$ cat config.mk
export PLATFORM = ihp-sg13g2
export DESIGN_NAME = spike_rate_encoder
export DESIGN_NICKNAME = d
export VERILOG_FILES = /design/src/rtl/spike_enc_pkg.sv /design/src/rtl/spike_phase_acc.sv /design/src/rtl/spike_rate_encoder.sv
export SDC_FILE = /design/constraint.sdc
export NUM_CORES = 1
export LEC_CHECK = 0
export ABC_AREA = 1
export ABC_CLOCK_PERIOD_IN_PS = 4000
export BUFFER_PORTS_ARGS = -buffer_cell sg13g2_buf_2
export CORE_UTILIZATION = 40
export DETAILED_ROUTE_END_ITERATION = 10
export SKIP_CTS_REPAIR_TIMING = 1
export SLEW_MARGIN = 10
export SYNTH_ARGS = -nofsm -noshare
export SYNTH_HDL_FRONTEND = slang
export SYNTH_HIERARCHICAL = 1
export SYNTH_SLANG_ARGS = --single-unit
$ cat constraint.sdc
create_clock -name clk -period 4 [get_ports clk]
set_clock_uncertainty 0.1 [all_clocks]
set_input_delay 0.4 -clock clk [delete_from_list [all_inputs] [get_ports clk]]
set_output_delay 0.4 -clock clk [all_outputs]
set_load 0.1 [all_outputs]
$ cat src/rtl/spike_enc_pkg.sv
// Shared types and constants for the spike rate encoder.
// Both accumulator start phases live here; the top picks one via SPIKE_ENC_ROUND_EN.
package spike_enc_pkg;

    typedef enum logic {
        IDLE,
        RUN
    } enc_state_e;

    localparam int ACC_W = 8;

    localparam logic [ACC_W-1:0] ACC_INIT_TRUNC = 8'h00;
    localparam logic [ACC_W-1:0] ACC_INIT_ROUND = 8'h80;

endpackage

$ cat src/rtl/spike_phase_acc.sv
// Phase accumulator for the encoder: loads a start phase, then adds the sample each
// enabled cycle. The carry out of the 8-bit add is the raw spike.
module spike_phase_acc
    import spike_enc_pkg::*;
(
    input  logic             clk,
    input  logic             reset,
    input  logic             load_i,
    input  logic             en_i,
    input  logic [ACC_W-1:0] init_i,
    input  logic [ACC_W-1:0] addend_i,
    output logic             carry_o
);

    logic [ACC_W-1:0] acc_q;
    logic [ACC_W-1:0] acc_d;
    logic [ACC_W:0]   sum;

    always_comb begin
        sum   = {1'b0, acc_q} + {1'b0, addend_i};
        acc_d = acc_q;
        if (load_i) begin
            acc_d = init_i;
        end else if (en_i) begin
            acc_d = sum[ACC_W-1:0];
        end
        carry_o = en_i & sum[ACC_W];
    end

    always_ff @(posedge clk) begin
        if (reset) begin
            acc_q <= '0;
        end else begin
            acc_q <= acc_d;
        end
    end

endmodule

$ cat src/rtl/spike_rate_encoder.sv
// Rate-codes an 8-bit intensity into a spike train over WINDOW cycles per accepted sample.
// Define SPIKE_ENC_ROUND_EN to start the phase at half scale (round-to-nearest spike count).
module spike_rate_encoder
    import spike_enc_pkg::*;
#(
    parameter int WINDOW = 256,
    parameter int CNT_W  = $clog2(WINDOW + 1)
) (
    input  logic             clk,
    input  logic             reset,
    input  logic [7:0]       in_data,
    input  logic             in_valid,
    output logic             in_ready,
    output logic             spike,
    output logic             busy,
    output logic             win_done,
    output logic [CNT_W-1:0] spike_count
);

`ifdef SPIKE_ENC_ROUND_EN
    localparam logic [ACC_W-1:0] ACC_INIT = ACC_INIT_ROUND;
`else
    localparam logic [ACC_W-1:0] ACC_INIT = ACC_INIT_TRUNC;
`endif

    enc_state_e       state_q, state_d;
    logic [ACC_W-1:0] sample_q, sample_d;
    logic [CNT_W-1:0] cnt_q, cnt_d;
    logic [CNT_W-1:0] count_q, count_d;
    logic             spike_q, spike_d;
    logic             done_q, done_d;
    logic             acc_load;
    logic             acc_en;
    logic             carry;
    logic             accept;
    logic             last;

    assign in_ready = (state_q == IDLE) & ~reset;
    assign busy     = (state_q == RUN);
    assign accept   = in_valid & in_ready;
    assign last     = (cnt_q == CNT_W'(WINDOW - 1));

    spike_phase_acc u_acc (
        .clk      (clk),
        .reset    (reset),
        .load_i   (acc_load),
        .en_i     (acc_en),
        .init_i   (ACC_INIT),
        .addend_i (sample_q),
        .carry_o  (carry)
    );

    always_comb begin
        state_d  = state_q;
        sample_d = sample_q;
        cnt_d    = cnt_q;
        count_d  = count_q;
        spike_d  = 1'b0;
        done_d   = 1'b0;
        acc_load = 1'b0;
        acc_en   = 1'b0;
        case (state_q)
            IDLE: begin
                if (accept) begin
                    sample_d = in_data;
                    cnt_d    = '0;
                    count_d  = '0;
                    acc_load = 1'b1;
                    state_d  = RUN;
                end
            end
            RUN: begin
                // cnt_q holds k-1 at edge Ek, so the window closes when it reaches WINDOW-1
                acc_en  = 1'b1;
                spike_d = carry;
                count_d = count_q + CNT_W'(carry);
                cnt_d   = cnt_q + CNT_W'(1);
                if (last) begin
                    done_d  = 1'b1;
                    state_d = IDLE;
                end
            end
            default: state_d = IDLE;
        endcase
    end

    always_ff @(posedge clk) begin
        if (reset) begin
            state_q  <= IDLE;
            sample_q <= '0;
            cnt_q    <= '0;
            count_q  <= '0;
            spike_q  <= 1'b0;
            done_q   <= 1'b0;
        end else begin
            state_q  <= state_d;
            sample_q <= sample_d;
            cnt_q    <= cnt_d;
            count_q  <= count_d;
            spike_q  <= spike_d;
            done_q   <= done_d;
        end
    end

    assign spike       = spike_q;
    assign win_done    = done_q;
    assign spike_count = count_q;

endmodule

==> flow_summary_export.csv, run 1 <==
group,metric,value,unit
power_and_ir_drop,p_per_area,179.2,nW/um2
grt,grtUsageTotal,5.268,%
yosys,syn_area_per_cell,14.77,um2
place,portBuffers,23,
worst_setup_path,startpoint,"sample_q[0]$_SDFFE_PP0P_",
worst_setup_path,cp-end-kind,"register",
finish,nets,338,
grt,grt_pass1_wl,10060,um
worst_setup_path,crit_top_cell,"nand2_2",
detailed_routing,wl_per_cell,18.52,um
power_and_ir_drop,power,0.0007702,W
clock_network,clock_sinks,37,
yosys,synth_cell_type_count,29,
timing,fin_hold_ws,0.2057,ns
timing,drv_slew,0,
timing,drv_fanout,0,
worst_setup_path,critPathKind,"register to register",
detailed_routing,wirelength,6076,um
timing,tns,0,ns
detailed_routing,vias_per_cell,5.271,
clock_network,clk_pin_slew,0.04,ns
yosys,yosysMostFrequentCell,"nand2_1",
timing,fin_crit,2.104,ns
clock_network,htree_levels,3,
timing,post-route-period-util,52.59,%
worst_setup_path,worst_ep_required_time,4.01,ns
yosys,yosys.area.top_type_share,49.48,%
worst_setup_path,slowest_delay,0.20,ns
power_and_ir_drop,leakage,281.3,nW
yosys,ys_ff_latch,37,
detailed_routing,drc_errors,0,
die,taps,0,
timing,tightest_slew,0.3800,ns
finish,syn2layout_area_growth,17.34,%
worst_setup_path,crit_chain,"nand2_2, o21ai_1, nand2_2, nand2_2, nand2_2, nand2_2, nand2_2, nand2_2, nand2_2, nand3_1, nand2_2, a21oi_1, nand2_2, nor3_2, nand3_1, nor2b_2, nand3_1, nand2_1, nand2_1, nor2_1",
finish,diodes,0,
die,coreArea,8622,um2
detailed_routing,drt-pass1-iter-count,6,
yosys,synth-seq-area-share,49.48,%
finish,stdcell_area,4298,um2
timing,max_freq,0.4754,GHz
place,gp_congestion,0.4544,
timing,setup_viol,0,
run_status,status,"completed",
grt,grt_antenna_before_repair,0,
yosys,synth.largest_area_cell,"dfrbpq_1",
grt,grt-ovfl-total,0,
detailed_routing,via_count,1729,
clock_network,clkLatencyLatePin,0.23,ns
yosys,synthCells,248,
clock_network,numCtsBuffers,9,
die,rows,24,
die,initial_utilization,42.49,%
min_path,hold_start,"spike_count[7]$_SDFFE_PP0P_",
place,place_area,4151,um2
die,die_area,17080,um2
grt,grt_pass1_vias,1757,
worst_setup_path,cp_slowest_cell,"dfrbpq_1",
worst_setup_path,path_max_fanout,4,
timing,rsz0062_at_grt,"false",
detailed_routing,antenna_left,0,
yosys,syn_area,3663,um2
worst_setup_path,reg2reg_from,"sample_q[0]$_SDFFE_PP0P_",
finish,fin_util,49.85,%
die,die_w,130.7,um
min_path,min_path_type,"register to register",
yosys,synth_common_cells,"nand2_1, dfrbpq_1, inv_1",
job,cap_viol_max_count,0,
finish,final_layout_size_suffix_gt1_share,14.02,%
worst_setup_path,critical_path_arrival,2.11,ns
detailed_routing,drt_iter0_drc,77,
clock_network,cts_tree,"built",
timing,hold_violations,0,
power_and_ir_drop,irDropWorstVdd,2.336,mV
die,io_pins,24,
clock_network,cts.path.max_buffers,2,
yosys,ys_warn_count,4,
place,post-dp-hpwl,4603,um
timing,slew_headroom,84.84,%
die,die_y,130.7,um
grt,grt_max_degree,9,
clock_network,root_buffer,"buf_4",
yosys,synth_flop_cell,"dfrbpq_1",
worst_setup_path,startpoint_type,"register",
yosys,ys_top_cells_by_area,"dfrbpq_1, nand2_1, nand3_1, o21ai_1, a21oi_1",
[path summary, 6_finish.rpt]
kind	end	depth (start not counted)	slack, ns
worst max register to register	spike_count[8]$_SDFFE_PP0P_	20	1.90
worst max-delay path	spike_count[8]$_SDFFE_PP0P_	20	1.90
worst min register to register	spike_count[7]$_SDFFE_PP0P_	2	0.21
worst min-delay path	spike_count[7]$_SDFFE_PP0P_	2	0.21
[area by class of cell]
cell class | count | area [um2]
clock buffers | 9 | 130.6
clock inverters | 3 | 16.33
fillers | 530 | 4324
inverters | 28 | 152.4
multi-input cells | 171 | 1564
flip-flops and latches | 37 | 1813
tie cells | 45 | 326.6
repair buffers | 35 | 295.7
[through the flow]
stage / worst slack (ns) / cells
floorplan: 1.875 / 290
finish: 1.896 / 328
CTS: 1.924 / 328
global route: 1.669 / 328
detailed placement: 1.940 / 316
global placement: 2.009 / 316
[layer usage]
metal	part of all wire (%)	wire, um	vias to the layer above	GRT usage (%)
Metal1	-	-	965	-
Metal2	54	3309	738	13.67
Metal3	43	2631	26	8.101
Metal4	2.2	135	0	0
Metal5	0	0	-	0
[where the power goes]
group	internal, W	switching (W)
combinational	0.0000240	0.0000482
clock	0.0000846	0.0000857
sequential	0.000519	0.00000875
[worst max-delay path, delay by kind of cell (launching register included)]
family	cells	cell delay, ns
simple gates	18	1.39
compound gates	2	0.30
flops	1	0.20
[flip-flops by register name, summed over array words and instances (netlist names)]
register	count
u_acc/acc_q	8
busy	1
win_done	1
spike_count	9
spike	1
sample_q	8
cnt_q	9
[kinds of logic after synthesis]
kind of cell    share of synthesized area (%)
compound gates                          14.95
xor+xnor                                1.981
buf+inv                                 7.232
flops                                   49.48
other cells                            0.5944
simple gates                            25.76
[placed cells by master, fill, tap and decap left out, drive strengths merged]
| master | count |
|---|---|
| xor2 | 4 |
| o21ai | 21 |
| nand2 | 53 |
| nand4 | 1 |
| nor2 | 15 |
| inv | 31 |
| a221oi | 6 |
| nand2b | 3 |
| tiehi | 37 |
| and2 | 5 |
| a21oi | 19 |
| nand3 | 21 |
| xnor2 | 1 |
| tielo | 8 |
| dfrbpq | 37 |
| buf | 44 |
| and3 | 1 |
| nor3 | 4 |
| a22oi | 9 |
| or2 | 2 |
| nor2b | 5 |
| nor4 | 1 |
Power figures use the tool's default switching activity.
==> run 2, diff against run 1 <==
ABC_CLOCK_PERIOD_IN_PS = 2200   (was 4000)
clock period = 2.2 ns   (was 4 ns; I/O delays follow)
==> flow_summary_export.csv, run 2 (same netlist as run 1, synthesis figures left out) <==
group,metric,value,unit
run_status,status,"completed",
clock_network,cts_tree,"built",
clock_network,root_buffer,"buf_4",
place,place_ws,0.1279,ns
die,die_y,130.7,um
finish,syn2layout_area_growth,20.70,%
worst_setup_path,critPathKind,"register to register",
worst_setup_path,reg2reg_from,"u_acc/acc_q[0]$_SDFFE_PP0P_",
clock_network,clock_sinks,37,
min_path,min_path_type,"input pin to register",
finish,final_cell_mix,"nand2_1, tiehi, dfrbpq_1, inv_1, buf_1",
grt,grt_antenna_before_repair,0,
power_and_ir_drop,leakage,273.4,nW
timing,setup_viol,0,
worst_setup_path,startpoint_type,"register",
die,taps,0,
worst_setup_path,startpoint,"u_acc/acc_q[0]$_SDFFE_PP0P_",
detailed_routing,wl_per_cell,18.08,um
worst_setup_path,worst_ep_required_time,2.19,ns
timing,tightest_slew,0.3534,ns
timing,max_freq,0.4933,GHz
timing,post-route-period-util,92.15,%
detailed_routing,wirelength,6200,um
detailed_routing,via_count,1817,
finish,final_layout_size_suffix_gt1_share,14.87,%
min_path,hold_start,"in_data[0]",
grt,grt_pass1_vias,1738,
die,initial_utilization,42.49,%
clock_network,cts.path.max_buffers,2,
timing,slew_headroom,85.91,%
grt,grt-ovfl-total,0,
die,io_pins,24,
power_and_ir_drop,p_per_area,316.9,nW/um2
worst_setup_path,cp-end-kind,"register",
place,gp_congestion,0.4549,
timing,final.setup.worst_slack,0.1728,ns
detailed_routing,antenna_left,0,
min_path,worstHoldPathCells,3,
die,rows,24,
job,cap_viol_max_count,0,
clock_network,clkLatencyLatePin,0.23,ns
timing,drv_fanout,0,
die,coreArea,8622,um2
finish,final_common_cell,"nand2_1",
timing,hold_violations,0,
detailed_routing,drt_iter0_drc,88,
finish,diodes,0,
detailed_routing,drc_errors,0,
timing,drv_slew,0,
worst_setup_path,ff2ff_path_depth,21,
clock_network,clk_pin_slew,0.04,ns
die,die_w,130.7,um
place,portBuffers,23,
detailed_routing,drt-pass1-iter-count,4,
finish,nets,353,
detailed_routing,vias_per_cell,5.297,
grt,grt_pass1_wl,9828,um
clock_network,numCtsBuffers,9,
timing,fin_crit,2.027,ns
power_and_ir_drop,irDropWorstVdd,2.597,mV
worst_setup_path,critical_path_arrival,2.02,ns
grt,grt_max_degree,9,
power_and_ir_drop,power,0.001401,W
die,die_area,17080,um2
clock_network,htree_levels,3,
place,post-dp-hpwl,4546,um
worst_setup_path,path_max_fanout,4,
grt,grtUsageTotal,5.180,%
==> run 2: cell count changes in the layout (fill, tap and decap cells not counted), sizes merged <==
cell  change
buf      +15
==> run 2: layout make-up <==
type | count | area [um2]
clock inverters | 3 | 16.33
multi-input cells | 171 | 1573
flip-flops and latches | 37 | 1818
inverters | 28 | 152.4
tie cells | 45 | 326.6
fillers | 532 | 4200
clock buffers | 9 | 130.6
repair buffers | 50 | 404.6
==> run 2: path summary, 6_finish.rpt <==
| path | endpoint | slack (ns) |
|---|---|---|
| hold / removal | sample_q[0]$_SDFFE_PP0P_ | 0.07 |
| setup / recovery | spike_count[4]$_SDFFE_PP0P_ | 0.17 |
| hold reg to reg | spike_count[7]$_SDFFE_PP0P_ | 0.21 |
| setup reg to reg | spike_count[4]$_SDFFE_PP0P_ | 0.17 |
==> run 2: routing by layer <==
layer | up-vias | global-route usage [%] | part of all wire (%) | wire (um)
Metal1 | 992 | - | - | -
Metal2 | 767 | 13.04 | 53 | 3272
Metal3 | 54 | 8.142 | 42 | 2581
Metal4 | 4 | 0.1637 | 5.2 | 323
Metal5 | - | 0 | 0.35 | 22
==> run 2: metrics by stage <==
step / instance area, um2 / instances / hold slack [ns] / TNS (ns) / utilization, %
after global placement: 4159 / 317 / 0.1974 / 0 / 48.23
after floorplan: 3968 / 290 / 0.1727 / 0 / -
final: 4422 / 343 / 0.06508 / 0 / 51.28
after global routing: 4422 / 343 / 0.04550 / -0.02717 / 51.28
after CTS: 4306 / 329 / 0.04903 / 0 / 49.94
after detailed placement: 4159 / 317 / 0.2029 / 0 / 48.23
==> run 2: worst max-delay path: stages (launching register included) <==
cell and delay (ns):
dfrbpq_2 0.20, nand2_2 0.06, o21ai_1 0.14, nand2_2 0.08
nand2_2 0.05, nand2_2 0.05, nand2_2 0.04, nand2_2 0.06
nand2_2 0.05, nand2_2 0.06, nand3_1 0.06, nand2_2 0.06
a21oi_2 0.10, nand2_2 0.08, nor3_2 0.13, nand3_1 0.17
buf_1 0.11, buf_1 0.06, buf_1 0.06, buf_1 0.06
nand2_1 0.03, a221oi_1 0.07
==> run 2: power by group <==
group / switching [W] / internal (W) / total (W)
Combinational: 0.0000880 / 0.0000440 / 0.000132
Clock: 0.000155 / 0.000154 / 0.000309
Sequential: 0.0000153 / 0.000944 / 0.000960
==> run 3, diff against run 2 <==
CAP_MARGIN = 20   (was not set)
PLACE_DENSITY = 0.56   (was not set)
==> flow_summary_export.csv, run 3 (same netlist as run 1, synthesis figures left out) <==
group,metric,value,unit
run_status,status,"completed",
timing,tns,0,ns
timing,drv_fanout,0,
detailed_routing,drc_errors,0,
timing,post-route-period-util,91.57,%
clock_network,cts.path.max_buffers,2,
place,placedCellCount,316,
min_path,hold_end,"u_acc/acc_q[5]$_SDFFE_PP0P_",
timing,rsz0062_at_grt,"false",
clock_network,clkLatencyLatePin,0.22,ns
job,cap_viol_max_count,0,
power_and_ir_drop,irDropWorstVdd,2.471,mV
clock_network,root_buffer,"buf_4",
worst_setup_path,startpoint_type,"register",
min_path,min_path_type,"input pin to register",
grt,grt-ovfl-total,0,
finish,diodes,0,
worst_setup_path,worst_ep_required_time,2.21,ns
finish,final_common_cell,"nand2_1",
finish,syn2layout_area_growth,19.46,%
timing,hold_violations,0,
grt,grt_pass1_wl,10020,um
grt,grt_pass1_vias,1791,
timing,fin_crit,2.015,ns
clock_network,numCtsBuffers,9,
grt,busiest_layer,"Metal2",
die,io_pins,24,
worst_setup_path,crit_chain,"nand2_2, o21ai_1, nand2_2, nand2_2, nand2_2, nand2_2, nand2_2, nand2_2, nand2_2, nand3_1, nand2_2, a21oi_2, nand2_2, nor3_2, nand3_1, nor2b_2, nand3_1, buf_1, nand3_1, nor2_1",
grt,grt_use_metal3,9.186,%
timing,max_freq,0.4964,GHz
die,die_y,130.7,um
power_and_ir_drop,p_sw_share,18.71,%
timing,drv_slew,0,
die,die_w,130.7,um
clock_network,cts_tree,"built",
die,die_area,17080,um2
finish,final_layout_size_suffix_gt1_share,15.13,%
detailed_routing,wl_metal3,3041,um
worst_setup_path,cp_slowest_cell,"dfrbpq_2",
grt,grt_max_degree,9,
place,portBuffers,23,
detailed_routing,wl_per_cell,18.43,um
finish,seq_area,1820,um2
worst_setup_path,crit_top_cell,"nand2_2",
detailed_routing,dr_wl_metal4,58,um
worst_setup_path,path_max_fanout,4,
detailed_routing,drt-pass1-iter-count,4,
detailed_routing,wirelength,6211,um
grt,grt_antenna_before_repair,0,
detailed_routing,wirelength_metal2,3111,um
power_and_ir_drop,power,0.001406,W
finish,nFillCells,550,
detailed_routing,vias_per_cell,5.273,
grt,grtUsageTotal,5.156,%
worst_setup_path,critical_path_arrival,2.03,ns
finish,final_cell_mix,"nand2_1, tiehi, dfrbpq_1, inv_1, buf_2",
die,coreArea,8622,um2
die,taps,0,
min_path,worstHoldPathCells,2,
grt,use_metal2,11.70,%
place,post-dp-hpwl,4652,um
power_and_ir_drop,p_seq_share,68.3,%
clock_network,htree_levels,3,
detailed_routing,antenna_left,0,
timing,slew_headroom,84.38,%
worst_setup_path,ff2ff_path_depth,20,
finish,fin_cells,337,
place,place_area,4151,um2
die,initial_utilization,42.49,%
power_and_ir_drop,leakage,272.0,nW
power_and_ir_drop,p_switching,0.0002630,W
finish,nets,347,
power_and_ir_drop,p_clk_share,22.2,%
grt,grt_util_metal4,0,%
worst_setup_path,slowest_delay,0.20,ns
finish,multi_input_area,1569,um2
clock_network,clock_sinks,37,
clock_network,clk_pin_slew,0.04,ns
detailed_routing,via_count,1777,
place,place_ws,0.1178,ns
worst_setup_path,r2r_end,"spike_count[7]$_SDFFE_PP0P_",
timing,final.setup.worst_slack,0.1855,ns
power_and_ir_drop,internal-power,0.001143,W
power_and_ir_drop,power_frac_comb,9.5,%
power_and_ir_drop,p_per_area,321.3,nW/um2
finish,stdcell_area,4376,um2
worst_setup_path,critPathKind,"register to register",
worst_setup_path,setup.reg_to_reg.worst_slack,0.19,ns
detailed_routing,drt_iter0_drc,82,
timing,tightest_slew,0.3916,ns
timing,setup_viol,0,
worst_setup_path,reg2reg_from,"u_acc/acc_q[0]$_SDFFE_PP0P_",
worst_setup_path,cp-end-kind,"register",
min_path,hold_start,"reset",
die,rows,24,
place,gp_congestion,0.4676,
-- run 3: cell count changes in the layout (fill, tap and decap cells not counted), sizes merged --
cell	previous run	this run
buf	59	53
-- run 3: area by class of cell --
| cell class | instances | area share [%] |
|---|---|---|
| multi-input combinational | 171 | 35.86 |
| clock inverter | 3 | 0.3731 |
| timing repair buffer | 44 | 8.250 |
| clock buffer | 9 | 2.985 |
| sequential | 37 | 41.58 |
| tie | 45 | 7.463 |
| inverter | 28 | 3.483 |
-- run 3: power groups by stage --
| stage | clock network [W] | logic, W | registers (W) |
|---|---|---|---|
| global route | 0.000354 | 0.000149 | 0.000962 |
| finish | 0.000313 | 0.000133 | 0.000961 |
| detailed placement | 0 | 0.000131 | 0.000970 |
| global placement | 0 | 0.000131 | 0.000970 |
| CTS | 0.000323 | 0.000131 | 0.000959 |
| floorplan | 0 | 0.0000972 | 0.000973 |
-- run 3: routing by layer --
layer | vias up | share of wire (%)
Metal3 | 13 | 49
Metal2 | 781 | 50
Metal1 | 983 | -
Metal4 | 0 | 0.93
Metal5 | - | 0
-- run 3: critical path: cells and delay by family, from the launching register on --
kind	cells	cell delay, ns
buffers and inverters	1	0.10
and+or+nand+nor	17	1.28
AOI/OAI and AO/OA	2	0.22
DFF	1	0.20
-- run 3: worst max path at each step --
stage / endpoint / slack [ns] / depth (start not counted) / start
final: spike_count[7]$_SDFFE_PP0P_ / 0.19 / 20 / u_acc/acc_q[0]$_SDFFE_PP0P_
after global routing: spike_count[8]$_SDFFE_PP0P_ / 0.001 / 20 / u_acc/acc_q[0]$_SDFFE_PP0P_
after CTS: spike_count[8]$_SDFFE_PP0P_ / 0.11 / 20 / sample_q[0]$_SDFFE_PP0P_
after detailed placement: spike_count[8]$_SDFFE_PP0P_ / 0.12 / 20 / sample_q[0]$_SDFFE_PP0P_
after global placement: spike_count[8]$_SDFFE_PP0P_ / 0.19 / 20 / sample_q[0]$_SDFFE_PP0P_
after floorplan: u_acc/acc_q[2]$_SDFFE_PP0P_ / 0.07 / 7 / busy$_SDFF_PP0_
-- run 3: through the flow --
stage,util (%),hold WS [ns]
2_1_floorplan,-,0.1727
3_3_place_gp,48.15,0.1942
3_5_place_dp,48.15,0.1996
4_1_cts,49.85,0.05966
5_1_grt,50.76,0.05201
6_report,50.76,0.06752
